===== src/rtl/hazard_ctrl_if.sv =====
// hazard_ctrl_if
//  Bundles the hazard-detection inputs coming from the ID/EXE/memory stages
//  and the stall/flush controls going back to the pipeline registers.
//  Modports:
//   master : pipeline side, drives the hazard inputs, receives the controls
//   slave  : hazard_ctrl side, samples the hazard inputs, drives the controls
//  Signals:
//   id_rs1_addr/id_rs2_addr [4:0]  source registers of the ID instruction
//   id_rs1_used/id_rs2_used        ID instruction really reads rs1/rs2
//   id_exe_mem_read                instruction in EXE is a load
//   id_exe_rd_addr [4:0]           destination register of the EXE instruction
//   exe_branch_taken               EXE resolved a taken branch/jump (pulse)
//   mem_busy                       IM or DM not ready this cycle
//   pc_write/if_id_write           PC and IF_ID write enables
//   if_id_flush/id_exe_flush       bubble injection into IF_ID / ID_EXE
//   pipe_hold                      freeze every pipeline register
//   wait_timeout                   sticky memory-wait watchdog flag
interface hazard_ctrl_if;
    logic [4:0] id_rs1_addr;
    logic [4:0] id_rs2_addr;
    logic       id_rs1_used;
    logic       id_rs2_used;
    logic       id_exe_mem_read;
    logic [4:0] id_exe_rd_addr;
    logic       exe_branch_taken;
    logic       mem_busy;

    logic       pc_write;
    logic       if_id_write;
    logic       if_id_flush;
    logic       id_exe_flush;
    logic       pipe_hold;
    logic       wait_timeout;

    modport master (
        output id_rs1_addr, id_rs2_addr, id_rs1_used, id_rs2_used,
               id_exe_mem_read, id_exe_rd_addr, exe_branch_taken, mem_busy,
        input  pc_write, if_id_write, if_id_flush, id_exe_flush,
               pipe_hold, wait_timeout
    );

    modport slave (
        input  id_rs1_addr, id_rs2_addr, id_rs1_used, id_rs2_used,
               id_exe_mem_read, id_exe_rd_addr, exe_branch_taken, mem_busy,
        output pc_write, if_id_write, if_id_flush, id_exe_flush,
               pipe_hold, wait_timeout
    );
endinterface


===== src/rtl/hazard_ctrl.sv =====
// hazard_ctrl
//  Pipeline hazard/stall controller for the 5-stage RV32 core. Handles the
//  cases the forwarding unit cannot: load-use (1-cycle bubble), taken-branch
//  flush (BR_PENALTY cycles of IF/ID kill) and memory back-pressure (whole
//  pipe freeze with a sticky wait watchdog).
//  Parameters:
//   BR_PENALTY (1..7)   cycles IF/ID is killed after a taken branch
//   WAIT_MAX   (1..255) busy cycles tolerated before wait_timeout sets
//  Ports:
//   clk, rst            rising-edge clock, synchronous active-high reset
//   hz                  hazard_ctrl_if.slave (hazard inputs, stall/flush outputs)
//   perf_stall_cnt/perf_flush_cnt [31:0]  only when HAZARD_PERF_CNT_EN is defined
//  Configuration macro: HAZARD_PERF_CNT_EN adds the two performance counters.
module hazard_ctrl #(
    parameter int unsigned BR_PENALTY = 2,
    parameter int unsigned WAIT_MAX   = 255
) (
    input  logic        clk,
    input  logic        rst,
`ifdef HAZARD_PERF_CNT_EN
    output logic [31:0] perf_stall_cnt,
    output logic [31:0] perf_flush_cnt,
`endif
    hazard_ctrl_if.slave hz
);

    localparam logic [2:0] BR_INIT  = 3'(BR_PENALTY - 1);
    localparam logic [7:0] WAIT_LIM = 8'(WAIT_MAX);

    typedef enum logic [1:0] {RUN, FLUSH, MEM_WAIT} state_t;

    state_t     state, state_nxt;
    state_t     ret_state, ret_nxt;
    state_t     dec_state;
    logic [2:0] flush_cnt, flush_nxt;
    logic [7:0] wait_cnt, wait_nxt;
    logic       wait_timeout, timeout_nxt;
    logic       lu;

    logic pc_write_o, if_id_write_o, if_id_flush_o, id_exe_flush_o, pipe_hold_o;

    assign lu = hz.id_exe_mem_read && (hz.id_exe_rd_addr != 5'd0) &&
                ((hz.id_rs1_used && (hz.id_rs1_addr == hz.id_exe_rd_addr)) ||
                 (hz.id_rs2_used && (hz.id_rs2_addr == hz.id_exe_rd_addr)));

    // Output decode and next-state logic. The cycle that leaves MEM_WAIT is
    // decoded exactly as a cycle of the state we return to, so a branch that
    // was frozen in EXE is accepted (and its flush sequence started) there.
    // wait_cnt counts consecutive busy cycles including the one that entered
    // MEM_WAIT, so wait_timeout sets after WAIT_MAX+1 busy cycles.
    always_comb begin
        pc_write_o     = 1'b1;
        if_id_write_o  = 1'b1;
        if_id_flush_o  = 1'b0;
        id_exe_flush_o = 1'b0;
        pipe_hold_o    = 1'b0;
        state_nxt      = state;
        ret_nxt        = ret_state;
        flush_nxt      = flush_cnt;
        wait_nxt       = wait_cnt;
        timeout_nxt    = wait_timeout;
        dec_state      = state;

        if (state == MEM_WAIT) begin
            if (hz.mem_busy) begin
                pipe_hold_o   = 1'b1;
                pc_write_o    = 1'b0;
                if_id_write_o = 1'b0;
                if (wait_cnt != 8'hFF) begin
                    wait_nxt = wait_cnt + 8'd1;
                end
                if (wait_cnt == WAIT_LIM) begin
                    timeout_nxt = 1'b1;
                end
            end else begin
                wait_nxt  = 8'd0;
                dec_state = ret_state;
                state_nxt = ret_state;
            end
        end

        case (dec_state)
            RUN, FLUSH: begin
                if (hz.mem_busy) begin
                    pipe_hold_o   = 1'b1;
                    pc_write_o    = 1'b0;
                    if_id_write_o = 1'b0;
                    ret_nxt       = dec_state;
                    state_nxt     = MEM_WAIT;
                    wait_nxt      = 8'd1;
                end else if (hz.exe_branch_taken) begin
                    if_id_flush_o  = 1'b1;
                    id_exe_flush_o = 1'b1;
                    flush_nxt      = BR_INIT;
                    state_nxt      = (BR_PENALTY > 1) ? FLUSH : RUN;
                end else if (dec_state == RUN) begin
                    if (lu) begin
                        pc_write_o     = 1'b0;
                        if_id_write_o  = 1'b0;
                        id_exe_flush_o = 1'b1;
                    end
                end else begin
                    if_id_flush_o = 1'b1;
                    if (flush_cnt <= 3'd1) begin
                        flush_nxt = 3'd0;
                        state_nxt = RUN;
                    end else begin
                        flush_nxt = flush_cnt - 3'd1;
                    end
                end
            end
            default: ;
        endcase

        if (rst) begin
            pc_write_o     = 1'b0;
            if_id_write_o  = 1'b0;
            if_id_flush_o  = 1'b1;
            id_exe_flush_o = 1'b1;
            pipe_hold_o    = 1'b0;
        end
    end

    always_ff @(posedge clk) begin
        if (rst) begin
            state        <= RUN;
            ret_state    <= RUN;
            flush_cnt    <= 3'd0;
            wait_cnt     <= 8'd0;
            wait_timeout <= 1'b0;
        end else begin
            state        <= state_nxt;
            ret_state    <= ret_nxt;
            flush_cnt    <= flush_nxt;
            wait_cnt     <= wait_nxt;
            wait_timeout <= timeout_nxt;
        end
    end

`ifdef HAZARD_PERF_CNT_EN
    // Outside reset, pc_write is low only for a freeze or a load-use stall,
    // and if_id_flush together with id_exe_flush only marks a branch accept.
    always_ff @(posedge clk) begin
        if (rst) begin
            perf_stall_cnt <= 32'd0;
            perf_flush_cnt <= 32'd0;
        end else begin
            if (!pc_write_o) begin
                perf_stall_cnt <= perf_stall_cnt + 32'd1;
            end
            if (if_id_flush_o && id_exe_flush_o) begin
                perf_flush_cnt <= perf_flush_cnt + 32'd1;
            end
        end
    end
`endif

    assign hz.pc_write     = pc_write_o;
    assign hz.if_id_write  = if_id_write_o;
    assign hz.if_id_flush  = if_id_flush_o;
    assign hz.id_exe_flush = id_exe_flush_o;
    assign hz.pipe_hold    = pipe_hold_o;
    assign hz.wait_timeout = wait_timeout;

endmodule


===== src/flat_wrapper.sv =====
// flat-port wrapper written by rule: the top's interface ports become plain ports
module hazard_ctrl_flat 
#(
    parameter int unsigned BR_PENALTY = 2,
    parameter int unsigned WAIT_MAX   = 255
)
  (clk, rst, hz_id_rs1_addr, hz_id_rs2_addr, hz_id_rs1_used, hz_id_rs2_used, hz_id_exe_mem_read, hz_id_exe_rd_addr, hz_exe_branch_taken, hz_mem_busy, hz_pc_write, hz_if_id_write, hz_if_id_flush, hz_id_exe_flush, hz_pipe_hold, hz_wait_timeout);
  hazard_ctrl_if hz_i ();
  input  logic clk;
  input  logic rst;
  input wire logic [$bits(hz_i.id_rs1_addr)-1:0] hz_id_rs1_addr;
  input wire logic [$bits(hz_i.id_rs2_addr)-1:0] hz_id_rs2_addr;
  input wire logic [$bits(hz_i.id_rs1_used)-1:0] hz_id_rs1_used;
  input wire logic [$bits(hz_i.id_rs2_used)-1:0] hz_id_rs2_used;
  input wire logic [$bits(hz_i.id_exe_mem_read)-1:0] hz_id_exe_mem_read;
  input wire logic [$bits(hz_i.id_exe_rd_addr)-1:0] hz_id_exe_rd_addr;
  input wire logic [$bits(hz_i.exe_branch_taken)-1:0] hz_exe_branch_taken;
  input wire logic [$bits(hz_i.mem_busy)-1:0] hz_mem_busy;
  output wire logic [$bits(hz_i.pc_write)-1:0] hz_pc_write;
  output wire logic [$bits(hz_i.if_id_write)-1:0] hz_if_id_write;
  output wire logic [$bits(hz_i.if_id_flush)-1:0] hz_if_id_flush;
  output wire logic [$bits(hz_i.id_exe_flush)-1:0] hz_id_exe_flush;
  output wire logic [$bits(hz_i.pipe_hold)-1:0] hz_pipe_hold;
  output wire logic [$bits(hz_i.wait_timeout)-1:0] hz_wait_timeout;
  assign hz_i.id_rs1_addr = hz_id_rs1_addr;
  assign hz_i.id_rs2_addr = hz_id_rs2_addr;
  assign hz_i.id_rs1_used = hz_id_rs1_used;
  assign hz_i.id_rs2_used = hz_id_rs2_used;
  assign hz_i.id_exe_mem_read = hz_id_exe_mem_read;
  assign hz_i.id_exe_rd_addr = hz_id_exe_rd_addr;
  assign hz_i.exe_branch_taken = hz_exe_branch_taken;
  assign hz_i.mem_busy = hz_mem_busy;
  assign hz_pc_write = hz_i.pc_write;
  assign hz_if_id_write = hz_i.if_id_write;
  assign hz_if_id_flush = hz_i.if_id_flush;
  assign hz_id_exe_flush = hz_i.id_exe_flush;
  assign hz_pipe_hold = hz_i.pipe_hold;
  assign hz_wait_timeout = hz_i.wait_timeout;
  hazard_ctrl #(.BR_PENALTY(BR_PENALTY), .WAIT_MAX(WAIT_MAX)) u_core (.clk(clk), .rst(rst), .hz(hz_i));
endmodule

===== config.mk =====
export PLATFORM = ihp-sg13g2
export DESIGN_NAME = hazard_ctrl_flat
export DESIGN_NICKNAME = d
export VERILOG_FILES = /design/src/rtl/hazard_ctrl_if.sv /design/src/rtl/hazard_ctrl.sv /design/src/flat_wrapper.sv
export SDC_FILE = /design/constraint.sdc
export NUM_CORES = 1
export LEC_CHECK = 0
export ABC_AREA = 1
export BUFFER_PORTS_ARGS = -buffer_cell sg13g2_buf_2
export CORE_ASPECT_RATIO = 0.75
export CORE_UTILIZATION = 35
export DETAILED_ROUTE_END_ITERATION = 16
export SYNTH_ARGS = -nofsm -noshare
export SYNTH_HDL_FRONTEND = slang
export SYNTH_SLANG_ARGS = --single-unit

===== constraint.sdc =====
create_clock -name clk -period 2 [get_ports clk]
set_clock_uncertainty 0.1 [all_clocks]
set_input_delay 0.2 -clock clk [delete_from_list [all_inputs] [get_ports clk]]
set_output_delay 0.2 -clock clk [all_outputs]
set_load 0.05 [all_outputs]

Word-level counts from Yosys, hierarchy flattened
Cells that the tools add are included.
{"block": "classes", "add_sub_neg": 2, "mul": 0, "div": 0, "magnitude_cmp": 1, "n_eq_ne": 7, "shifts": 0, "n_mux": 39, "bitwise_logic": 1, "n_reduce_logical": 11}
{"operator": "$mux 8", "n": 5}
{"operator": "$mux 1", "n": 24}
{"operator": "$mux 2", "n": 7}
{"operator": "$eq 5x5->1", "n": 2}
{"operator": "$mux 3", "n": 3}
{"operator": "$add 8x1->8 const B", "n": 1}
{"operator": "$eq 8x8->1 const B", "n": 1}
{"operator": "$ne 8x8->1 const B", "n": 1}
{"operator": "$reduce_and 3->1", "n": 2}
{"operator": "$reduce_bool 5->1", "n": 1}
{"operator": "$logic_and 1x1->1", "n": 4}
{"operator": "$le 3x1->1 const B", "n": 1}
{"operator": "$sub 3x1->3 const B", "n": 1}
{"operator": "$eq 2x1->1 const B", "n": 1}
{"operator": "$eq 2x2->1 const B", "n": 1}
{"operator": "$logic_not 2->1", "n": 1}
{"operator": "$ne 2x2->1 const B", "n": 1}
{"operator": "$reduce_and 2->1", "n": 1}
{"operator": "$reduce_or 2->1", "n": 1}
{"operator": "$logic_or 1x1->1", "n": 1}
{"operator": "$not 1->1", "n": 1}
{"block": "word_totals", "reg_bits": 16, "latch_bits": 0, "mem_bits_rw": 0, "rom_bits": 0, "out_inout_bits": 6, "wordCells": 66, "mem_count": 0}

Logic depth before layout (Yosys ltp)
Gate-level depths: netlist (run 1).
{"block": "depth", "word_depth": 10, "depth_mapped": 10, "ltp_nobuf": 9}

Least setup slack after synthesis (run 1)
No wires, ideal clock.
{"block": "synth_path", "path_type": "input-to-output", "start": "input hz_id_exe_rd_addr[2]", "end": "output hz_pc_write", "arrival_time_ns": 1.159, "required_ns": 1.700, "setup_slack_ns": 0.541, "cell_stages": 8, "path_cell_list": "inv_1 > nand2_1 > nor4_1 > nor2b_1 > nand2_1 > nor2_1 > nor2b_1 > buf_1"}
{"block": "synth_via", "elab_chain_len": 10, "word_cells_on_any_way": 14, "cone_classes": "2 x eq/ne; 6 x mux; 6 x reduce/logical"}
{"element": "start, declared", "line": "flat_wrapper.sv:16", "text": "input wire logic [$bits(hz_i.id_exe_rd_addr)-1:0] hz_id_exe_rd_addr;"}
{"element": "$eq 5x5->1 (on tied branches)", "line": "hazard_ctrl.sv:43, hazard_ctrl.sv:44"}
{"element": "$logic_and 1x1->1 (on tied branches)", "line": "hazard_ctrl.sv:43, hazard_ctrl.sv:44"}
{"element": "$logic_or 1x1->1", "line": "hazard_ctrl.sv:43", "text": "((hz.id_rs1_used && (hz.id_rs1_addr == hz.id_exe_rd_addr)) ||"}
{"element": "$logic_and 1x1->1 (*)", "line": "hazard_ctrl.sv:42", "text": "assign lu = hz.id_exe_mem_read && (hz.id_exe_rd_addr != 5'd0) &&"}
{"element": "$mux 1 (*) (6 in series)"}
{"element": "end, declared", "line": "flat_wrapper.sv:19", "text": "output wire logic [$bits(hz_i.pc_write)-1:0] hz_pc_write;"}
Every way passes the cells marked *; elsewhere a longest branch is shown, timed or not.

Final worst setup path (run 1)
{"block": "layout_path", "start": "register u_core.state[0]", "end": "output hz_id_exe_flush"}
{"block": "layout_via", "elab_chain_len": 8, "word_cells_on_any_way": 11, "cone_classes": "2 x eq/ne; 7 x mux; 2 x reduce/logical"}
{"element": "start, declared", "line": "hazard_ctrl.sv:32", "text": "state_t state, state_nxt;"}
{"element": "start signal, assigned", "line": "hazard_ctrl.sv:132", "text": "state <= state_nxt;"}
{"element": "$eq 2x2->1 or $mux 2 (tied branches)", "line": "hazard_ctrl.sv:64, hazard_ctrl.sv:65"}
{"element": "$mux 2 (*)", "line": "hazard_ctrl.sv:64", "text": "if (state == MEM_WAIT) begin"}
{"element": "$logic_not 2->1", "line": "hazard_ctrl.sv:82, hazard_ctrl.sv:96"}
{"element": "$mux 1", "line": "hazard_ctrl.sv:96", "text": "end else if (dec_state == RUN) begin"}
{"element": "$mux 1", "line": "hazard_ctrl.sv:91", "text": "end else if (hz.exe_branch_taken) begin"}
{"element": "$mux 1", "line": "hazard_ctrl.sv:84", "text": "if (hz.mem_busy) begin"}
{"element": "$mux 1 (*)", "line": "hazard_ctrl.sv:82", "text": "case (dec_state)"}
{"element": "$mux 1 (*)", "line": "hazard_ctrl.sv:115", "text": "if (rst) begin"}
{"element": "end, declared", "line": "flat_wrapper.sv:22", "text": "output wire logic [$bits(hz_i.id_exe_flush)-1:0] hz_id_exe_flush;"}
Marks and branches as above.

==> results.cfg, run 1 <==
[worst_setup_path]
cp_cell_sequence = nor2_1 > a21oi_1 > nor2_1 > inv_1 > nor2_1 > nand3_1 > nand2_1 > buf_2
worstPathRequired_ns = 1.70
worstPathMaxFanout = 5
crit_type = reg -> out
arrival_ns = 1.15
cp-end-kind = output pin
r2r_slack_ns = 0.78
startpoint_type = flip-flop
slowest_delay_ns = 0.19
critPathSlowestCell = dfrbpq_1
crit_top_cell = nor2_1

[flow_run]
max_cap_viol_count = 0

[sta]
final_hold_viol_count = 0
timing.hold.ws_ns = 0.0329
fmax_ghz = 0.691
rsz0062_at_grt = false
fin_tns_setup_ns = 0
worst_pin_slew_ns = 0.215
drv_fanout = 0
slew_headroom_pct = 91.4
fin_crit_ns = 1.45
min_period_over_period_pct = 72.3
setup_slack_ns = 0.553
maxSlewViolCount = 0
setup_viol = 0

[global_route]
grt_overflow = 0
grt_max_degree = 9
antenna_found_initial = 0
grt_pass1_wl_mm = 5.93
track_usage_pct = 4.34
grt_pass1_vias = 1104

[detailed_routing]
postRouteWirelength_mm = 3.59
vias_per_cell = 5.08
initialDrtViolationCount = 36
drt_first_pass_iters = 4
route.detailed.drc = 0
antenna_left = 0
wl_per_cell_um = 17.1
vias = 1066

[cts]
postCtsSetupBuffers = 0
cts.sinks = 16
clock_latency_ns = 0.18
cts_tree = done
post_cts_resized = 0
clk_pin_slew_ns = 0.03
cts-root-buf = buf_4
htree_levels = 2
cts_buffers = 5
cts_buffer_depth = 2
holdBufCountCts = 0

[die]
core_area_um2 = 5230
io_pins = 28
taps = 0
die_h_um = 100
die-area_um2 = 12200
rows = 16
initial_core_util_pct = 37.9
die_x_um = 122

[power]
power_density_nw_per_um2 = 298
leakagePower_nw = 182
fin_total_pwr_uw = 714
ir_drop_v = 0.00159

[logic_synthesis]
ys_warn_count = 1
avgSynthCellArea_um2 = 12.1
yosys.area.top_type = dfrbpq_1
synth_area_um2 = 1980
synthTopCellsByArea = dfrbpq_1, nand2_1, nor2_1
ys_seq_elements = 16
synth.distinct_cells = 23
syn_inst = 164
synth_common_cells = nand2_1, nor2_1, inv_1
ys_seq_area_share_pct = 39.6
yosys.area.top_type_share_pct = 39.6
ys.flop_type = dfrbpq_1
yosysMostFrequentCell = nand2_1

[cells_and_area]
syn2layout_area_growth_pct = 21.2
num_antenna_cells = 0
postLayoutCoreUtil_pct = 45.9
drive_gt1_share_pct = 18.6
nets = 234

[worst_hold_path]
hp-class = in -> reg

[status]
status = complete, no violations

[placement]
io_buffers = 27
dp_slack_ns = 0.672
place_hpwl_mm = 3.05
gp_congestion = 0.454
==> cells in the final DEF (no fill, tap or decap) <==
| cell | instances |
|---|---|
| xor2_1 | 4 |
| xnor2_1 | 1 |
| tiehi | 16 |
| o21ai_1 | 11 |
| nor3_2 | 1 |
| nor2b_2 | 1 |
| nor4_1 | 1 |
| inv_2 | 1 |
| nor3_1 | 2 |
| nand2_1 | 37 |
| dfrbpq_1 | 16 |
| buf_4 | 5 |
| nor2_2 | 2 |
| nand2b_2 | 1 |
| buf_1 | 1 |
| nor2b_1 | 6 |
| inv_1 | 24 |
| nand2_2 | 1 |
| a21oi_1 | 14 |
| nand2b_1 | 2 |
| nand3_1 | 5 |
| buf_2 | 27 |
| nor2_1 | 26 |
| a22oi_1 | 3 |
| a21o_1 | 2 |
==> cell type report <==
| type | count | area, um^2 |
|---|---|---|
| multi-input combinational | 120 | 1040 |
| tie | 16 | 116 |
| timing repair buffer | 28 | 252 |
| fill | 342 | 2830 |
| clock buffer | 5 | 72.6 |
| sequential | 16 | 784 |
| inverter | 25 | 138 |
==> through the flow <==
stage                     cells  area [um^2]
after CTS                   210         2400
after global placement      205         2330
after floorplan             179         2090
final                       210         2400
after detailed placement    205         2330
after global routing        210         2400
==> worst max-delay path, delay by kind of cell (launching register included) <==
kind | cells | cell delay (ns)
AO/OA/AOI/OAI | 1 | 0.10
buffers and inverters | 2 | 0.23
flip-flops | 1 | 0.19
AND/OR/NAND/NOR | 5 | 0.45
==> state kept, by name, summed over array words and instances (netlist names) <==
| signal | flops |
|---|---|
| u_core.state | 2 |
| u_core.hz.wait_timeout | 1 |
| u_core.ret_state | 2 |
| u_core.wait_cnt | 8 |
| u_core.flush_cnt | 3 |
==> path summary, 6_finish.rpt <==
kind / from / end / cells past startpoint
max: u_core.state[0] / hz_id_exe_flush / 8
min: rst / u_core.hz.wait_timeout / 2
max reg2reg: u_core.wait_cnt[0] / u_core.wait_cnt[5] / 7
min reg2reg: u_core.flush_cnt[2] / u_core.flush_cnt[2] / 2
==> layer usage <==
| metal | global-route usage (%) | vias to the layer above | routed length (um) |
|---|---|---|---|
| Metal5 | 0 | - | 0 |
| Metal4 | 0 | 0 | 30 |
| Metal3 | 7.40 | 10 | 1620 |
| Metal2 | 10.3 | 455 | 1940 |
| Metal1 | - | 601 | - |
==> report_power, final <==
part | internal (mW) | total [mW] | switching (mW)
Combinational | 0.0374 | 0.100 | 0.0631
Clock | 0.0914 | 0.163 | 0.0716
Sequential | 0.445 | 0.451 | 0.00523
==> cell families (layout without fill, tap and decap cells) <==
| family | after synthesis | after routing | share of synthesized area [%] |
|---|---|---|---|
| DFF | 16 | 16 | 39.6 |
| other | 1 | 16 | 0.366 |
| and+or+nand+nor | 85 | 85 | 34.3 |
| buffers and inverters | 27 | 58 | 7.69 |
| xor gates and xnor gates | 5 | 5 | 3.66 |
| AOI/OAI and AO/OA | 30 | 30 | 14.4 |
Note: power is estimated with default switching activity, not from simulation.
==> run 2: changes to the inputs <==
--- a/config.mk
+++ b/config.mk
@@ -5,7 +5,7 @@
 export SDC_FILE = /design/constraint.sdc
 export NUM_CORES = 1
 export LEC_CHECK = 0
-export ABC_AREA = 1
+export ABC_AREA = 0
 export BUFFER_PORTS_ARGS = -buffer_cell sg13g2_buf_2
 export CORE_ASPECT_RATIO = 0.75
 export CORE_UTILIZATION = 35
==> constraint.sdc (replaced) <==
create_clock -name clk -period 1.28 [get_ports clk]
set_clock_uncertainty 0.1 [all_clocks]
set_input_delay 0.128 -clock clk [delete_from_list [all_inputs] [get_ports clk]]
set_output_delay 0.128 -clock clk [all_outputs]
set_load 0.05 [all_outputs]
==> run 2 against run 1 <==
  * Utilization grew 2.7 points
  * Sequential power is 54% higher
  * Critical path type unchanged
  * Worst hold slack worse by 0.0093 ns
  * Combinational power increased by 56%
  * Final area rose by 4.2%
  * Via count down 2.5%
  * Flip-flop and latch count did not move
==> results.cfg, run 2 <==
[worst_setup_path]
cp_num_buf_inv = 2
crit_start = u_core.ret_state[0]
arrival_ns = 1.00
slowest_delay_ns = 0.20
worst-path-stages = 6
startpoint_type = flip-flop
critical_path.top_delay_family = simple AND/OR/NAND/NOR gates
critPathSlowestCell = dfrbpq_2
worstPathRequired_ns = 1.05
crit_end = hz_if_id_flush
worstPathMaxFanout = 5
r2r_slack_ns = 0.09
cp-end-kind = output pin
reg2reg_from = u_core.state[1]
crit_type = reg -> out
reg2reg_depth = 7
r2r_end = u_core.wait_cnt[2]
crit_top_cell = buf_2
cp_cell_sequence = or3_1 > a21oi_2 > buf_2 > nor2b_2 > or2_1 > buf_2

[detailed_routing]
postRouteWirelength_mm = 4.07
vias = 1039
wl_per_cell_um = 21.4
antenna_left = 0
route.detailed.drc = 0
initialDrtViolationCount = 59
vias_per_cell = 5.47
drt_first_pass_iters = 4

[logic_synthesis]
yosys.area.top_type_share_pct = 41.0
yosysMostFrequentCell = dfrbpq_1
ys_seq_area_share_pct = 41.0
synth_area_um2 = 1910
yosys.area.top_type = dfrbpq_1
ys.flop_type = dfrbpq_1
syn_inst = 127
avgSynthCellArea_um2 = 15.1
ys_seq_elements = 16
synthTopCellsByArea = dfrbpq_1, a21oi_1, xor2_1
synth.distinct_cells = 30
ys_warn_count = 1
synth_common_cells = dfrbpq_1, a21oi_1, o21ai_1

[sta]
maxSlewViolCount = 0
timing.hold.ws_ns = 0.0236
worst_pin_slew_ns = 0.209
setup_viol = 0
fin_crit_ns = 1.23
min_period_over_period_pct = 96.3
rsz0062_at_grt = true
drv_fanout = 0
slew_headroom_pct = 91.7
fmax_ghz = 0.812
final_hold_viol_count = 0
setup_slack_ns = 0.0479

[cells_and_area]
final_common_cell = buf_2
largest_register = u_core.wait_cnt
largest_reg_flops = 8
layout_common_cells = buf_2, buf_1, tiehi
num_antenna_cells = 0
postLayoutCoreUtil_pct = 48.7
nets = 214
syn2layout_area_growth_pct = 30.7
top_regs = u_core.wait_cnt: 8 flops, u_core.flush_cnt: 3 flops
finalInstanceArea_um2 = 2500
drive_gt1_share_pct = 24.2

[global_route]
grt_pass1_wl_mm = 6.40
track_usage_pct = 4.86
grt_overflow = 0
grt_pass1_vias = 1083
grt_max_degree = 9
antenna_found_initial = 0

[die]
rows = 16
taps = 0
die-area_um2 = 11900
die_x_um = 120
core_area_um2 = 5140
io_pins = 28
initial_core_util_pct = 37.2
die_h_um = 99.0

[cts]
cts_buffer_depth = 2
clock_latency_ns = 0.19
htree_levels = 2
cts_buffers = 5
holdBufCountCts = 0
cts-root-buf = buf_4
cts_tree = done
clk_pin_slew_ns = 0.04
cts.sinks = 16

[status]
status = complete, no violations

[placement]
gp_congestion = 0.453
dp_slack_ns = 0.0515
place_hpwl_mm = 3.01
io_buffers = 27
dpl-instance-area_um2 = 2290

[flow_run]
max_cap_viol_count = 0

[power]
leakagePower_nw = 177
power_density_nw_per_um2 = 442
fin_total_pwr_mw = 1.11
ir_drop_v = 0.00253

[worst_hold_path]
hp-class = in -> reg
whs_path_depth = 2
run 2: through the flow:
step                std cells  setup TNS (ns)
floorplan                 142          -0.285
global placement          176               0
detailed placement        176               0
CTS                       182               0
global route              190         -0.0949
finish                    190               0
run 2: how the worst min path moves through the flow:
stage / startpoint / endpoint / slack (ns)
after floorplan: rst / u_core.flush_cnt[2] / 0.14
after global placement: u_core.flush_cnt[2] / u_core.flush_cnt[2] / 0.18
after detailed placement: u_core.hz.wait_timeout / u_core.hz.wait_timeout / 0.19
after CTS: rst / u_core.ret_state[0] / 0.03
after global routing: rst / u_core.hz.wait_timeout / 0.04
final: rst / u_core.hz.wait_timeout / 0.02
run 2: power by group:
| part | internal (mW) | switching [mW] |
|---|---|---|
| combinational | 0.0719 | 0.0837 |
| clock | 0.143 | 0.115 |
| sequential | 0.688 | 0.00518 |
run 2: worst reg2reg max path, stage delays in order (launching register included):
cell      delay (ns)
dfrbpq_2        0.21
buf_1           0.10
nand2b_1        0.13
buf_1           0.17
nor3_1          0.10
a21o_1          0.10
a22oi_1         0.06
a21oi_1         0.09
run 2: logic make-up (layout without fill, tap and decap cells):
group,after synthesis,after routing,synth area share (%)
flip-flops,16,16,41.0
AO/OA/AOI/OAI,36,36,18.6
other,1,16,0.380
buffers and inverters,11,59,4.93
XOR/XNOR,10,10,7.59
AND/OR/NAND/NOR,49,49,23.7
multiplexers,4,4,3.80
run 2: cell type report:
class	count	area (um^2)
inverters	5	27.2
multi-input cells	99	1040
repair buffers	49	450
clock buffers	5	72.6
fillers	310	2640
tie cells	16	116
flip-flops and latches	16	795
run 2: routing by layer:
layer | global-route usage (%) | up-vias | routed length, um
Metal1 | - | 572 | -
Metal2 | 11.9 | 457 | 2380
Metal3 | 7.98 | 10 | 1600
Metal4 | 0 | 0 | 88
Metal5 | 0 | - | 0
run 2: timing repair:
action                                  CTS  global route
setup buffers                             1             8
resized for setup                         6             9
cloned                                    0             0
pin swaps                                 1             6
endpoints found under the setup margin    3            11
endpoints found under the hold margin     0             0
==> run 3: changes to the inputs <==
--- a/config.mk
+++ b/config.mk
@@ -7,9 +7,14 @@
 export LEC_CHECK = 0
 export ABC_AREA = 0
 export BUFFER_PORTS_ARGS = -buffer_cell sg13g2_buf_2
+export CAP_MARGIN = 25
+export CELL_PAD_IN_SITES_DETAIL_PLACEMENT = 0
+export CELL_PAD_IN_SITES_GLOBAL_PLACEMENT = 1
 export CORE_ASPECT_RATIO = 0.75
+export CORE_MARGIN = 20
 export CORE_UTILIZATION = 35
 export DETAILED_ROUTE_END_ITERATION = 16
+export PLACE_DENSITY_LB_ADDON = 0.1
 export SYNTH_ARGS = -nofsm -noshare
 export SYNTH_HDL_FRONTEND = slang
 export SYNTH_SLANG_ARGS = --single-unit
==> run 3 against run 2 <==
  * Sequential power about the same
  * Wire length fell by 8.7%
  * Flip-flop and latch count did not move
  * Die area grew 9.4%
  * Maximum frequency fell by 0.15%
  * Critical path depth down 2
  * Sequential share of layout area is 0.25 points higher
  * Critical endpoint is now hz_if_id_write
  * Combinational power shrank 4%
  * Final cell count down 4.7%
  * Register-to-register slack about the same
  * Worst hold slack better by 0.069 ns
  * Clock-buffer cell count did not move
==> results.cfg, run 3 (synthesis gave the netlist of run 2 again) <==
[die]
taps = 0
die-area_um2 = 13000
io_pins = 28
die_x_um = 125
rows = 16
initial_core_util_pct = 37.2
die_h_um = 104
core_area_um2 = 5140

[detailed_routing]
route.metal4.wl_um = 15
antenna_left = 0
postRouteWirelength_mm = 3.72
vias = 962
drt_first_pass_iters = 4
initialDrtViolationCount = 59
wl_metal2_mm = 1.95
vias_per_cell = 5.31
wl_metal3_mm = 1.75
wl_per_cell_um = 20.5
route.detailed.drc = 0

[global_route]
grt_overflow = 0
antenna_found_initial = 0
grt_pass1_vias = 1032
track_usage_pct = 4.17
grt_pass1_wl_mm = 6.06
grt_max_degree = 9

[cts]
cts-root-buf = buf_4
clock_latency_ns = 0.18
cts_tree = done
cts_buffers = 5
cts.sinks = 16
clk_pin_slew_ns = 0.03
htree_levels = 2
cts_buffer_depth = 2

[worst_setup_path]
reg2reg_depth = 6
worstPathMaxFanout = 7
arrival_ns = 1.01
r2r_slack_ns = 0.08
cp-end-kind = output pin
worstPathRequired_ns = 1.05
r2r_end = u_core.hz.wait_timeout
reg2reg_from = u_core.wait_cnt[3]
crit_type = reg -> out
startpoint_type = flip-flop

[power]
power_density_nw_per_um2 = 443
fin_total_pwr_mw = 1.09
ir_drop_v = 0.00560
leakagePower_nw = 178

[cells_and_area]
nFillCells = 315
stdcell_count = 181
layout_common_cells = buf_2, tiehi, a21oi_1, dfrbpq_1
largest_register = u_core.wait_cnt
syn2layout_area_growth_pct = 28.8
num_antenna_cells = 0
drive_gt1_share_pct = 22.1
final_common_cell = buf_2
nets = 205
top_regs = u_core.wait_cnt: 8 flops, u_core.flush_cnt: 3 flops
postLayoutCoreUtil_pct = 48.0
finalInstanceArea_um2 = 2460
largest_reg_flops = 8

[flow_run]
max_cap_viol_count = 0

[sta]
maxSlewViolCount = 0
setup_viol = 0
fin_crit_ns = 1.23
rsz0062_at_grt = true
drv_fanout = 0
worst_pin_slew_ns = 0.202
slew_headroom_pct = 91.9
final_hold_viol_count = 0
fmax_ghz = 0.810
min_period_over_period_pct = 96.4

[worst_hold_path]
whs_endpoint = u_core.flush_cnt[2]
hp-class = in -> reg
min_from = rst
whs_path_depth = 3

[placement]
io_buffers = 27
dp_cells = 174
gp_congestion = 0.523
dpl-instance-area_um2 = 2280
place_hpwl_mm = 3.10

[status]
status = complete, no violations
## run 3: worst max-delay path by stage
stage	from	to	slack, ns	depth (start not counted)
2_1_floorplan	hz_id_exe_rd_addr[4]	hz_pc_write	-0.28	5
3_3_place_gp	hz_id_exe_rd_addr[3]	hz_if_id_write	0.07	7
3_5_place_dp	hz_id_exe_rd_addr[4]	hz_if_id_write	0.04	6
4_1_cts	u_core.state[0]	hz_if_id_write	0.01	4
5_1_grt	hz_id_exe_rd_addr[0]	hz_if_id_write	-0.06	6
6_report	u_core.state[0]	hz_if_id_write	0.05	4
## run 3: metrics by stage
stage,hold WS [ns],TNS (ns),worst slack (ns)
3_5_place_dp,0.183,0,0.0400
5_1_grt,0.105,-0.113,-0.0554
2_1_floorplan,0.139,-0.285,-0.285
3_3_place_gp,0.181,0,0.0710
4_1_cts,0.0924,0,0.0120
6_report,0.0928,0,0.0460
## run 3: area by class of cell
class                   instances  area (um^2)  area share [%]
flip-flops and latches         16          789            32.0
clock buffers                   5         72.6            2.95
repair buffers                 40          423            17.2
tie cells                      16          116            4.71
multi-input cells              99         1040            42.0
inverters                       5         27.2            1.10
## run 3: where the power goes
group	internal (mW)	switching, mW
Combinational	0.0726	0.0778
Clock	0.143	0.105
Sequential	0.687	0.00659
## run 3: what timing repair did
item	in CTS	in global routing
setup endpoints to repair	3	6
endpoints found under the hold margin	0	0
resized for setup	5	7
hold buffers	0	0
setup buffers	1	1
pin swaps	1	6
## run 3: worst max-delay path: stages, from the launching register on
cell and delay [ns]:
dfrbpq_1 0.25, or2_1 0.12, a21oi_2 0.04, a221oi_1 0.21, buf_4 0.19
## run 3: routing by layer
| layer | share of wire (%) | GRT usage (%) |
|---|---|---|
| Metal2 | 53 | 9.75 |
| Metal3 | 47 | 7.25 |
| Metal4 | 0.40 | 0 |
| Metal5 | 0 | 0 |
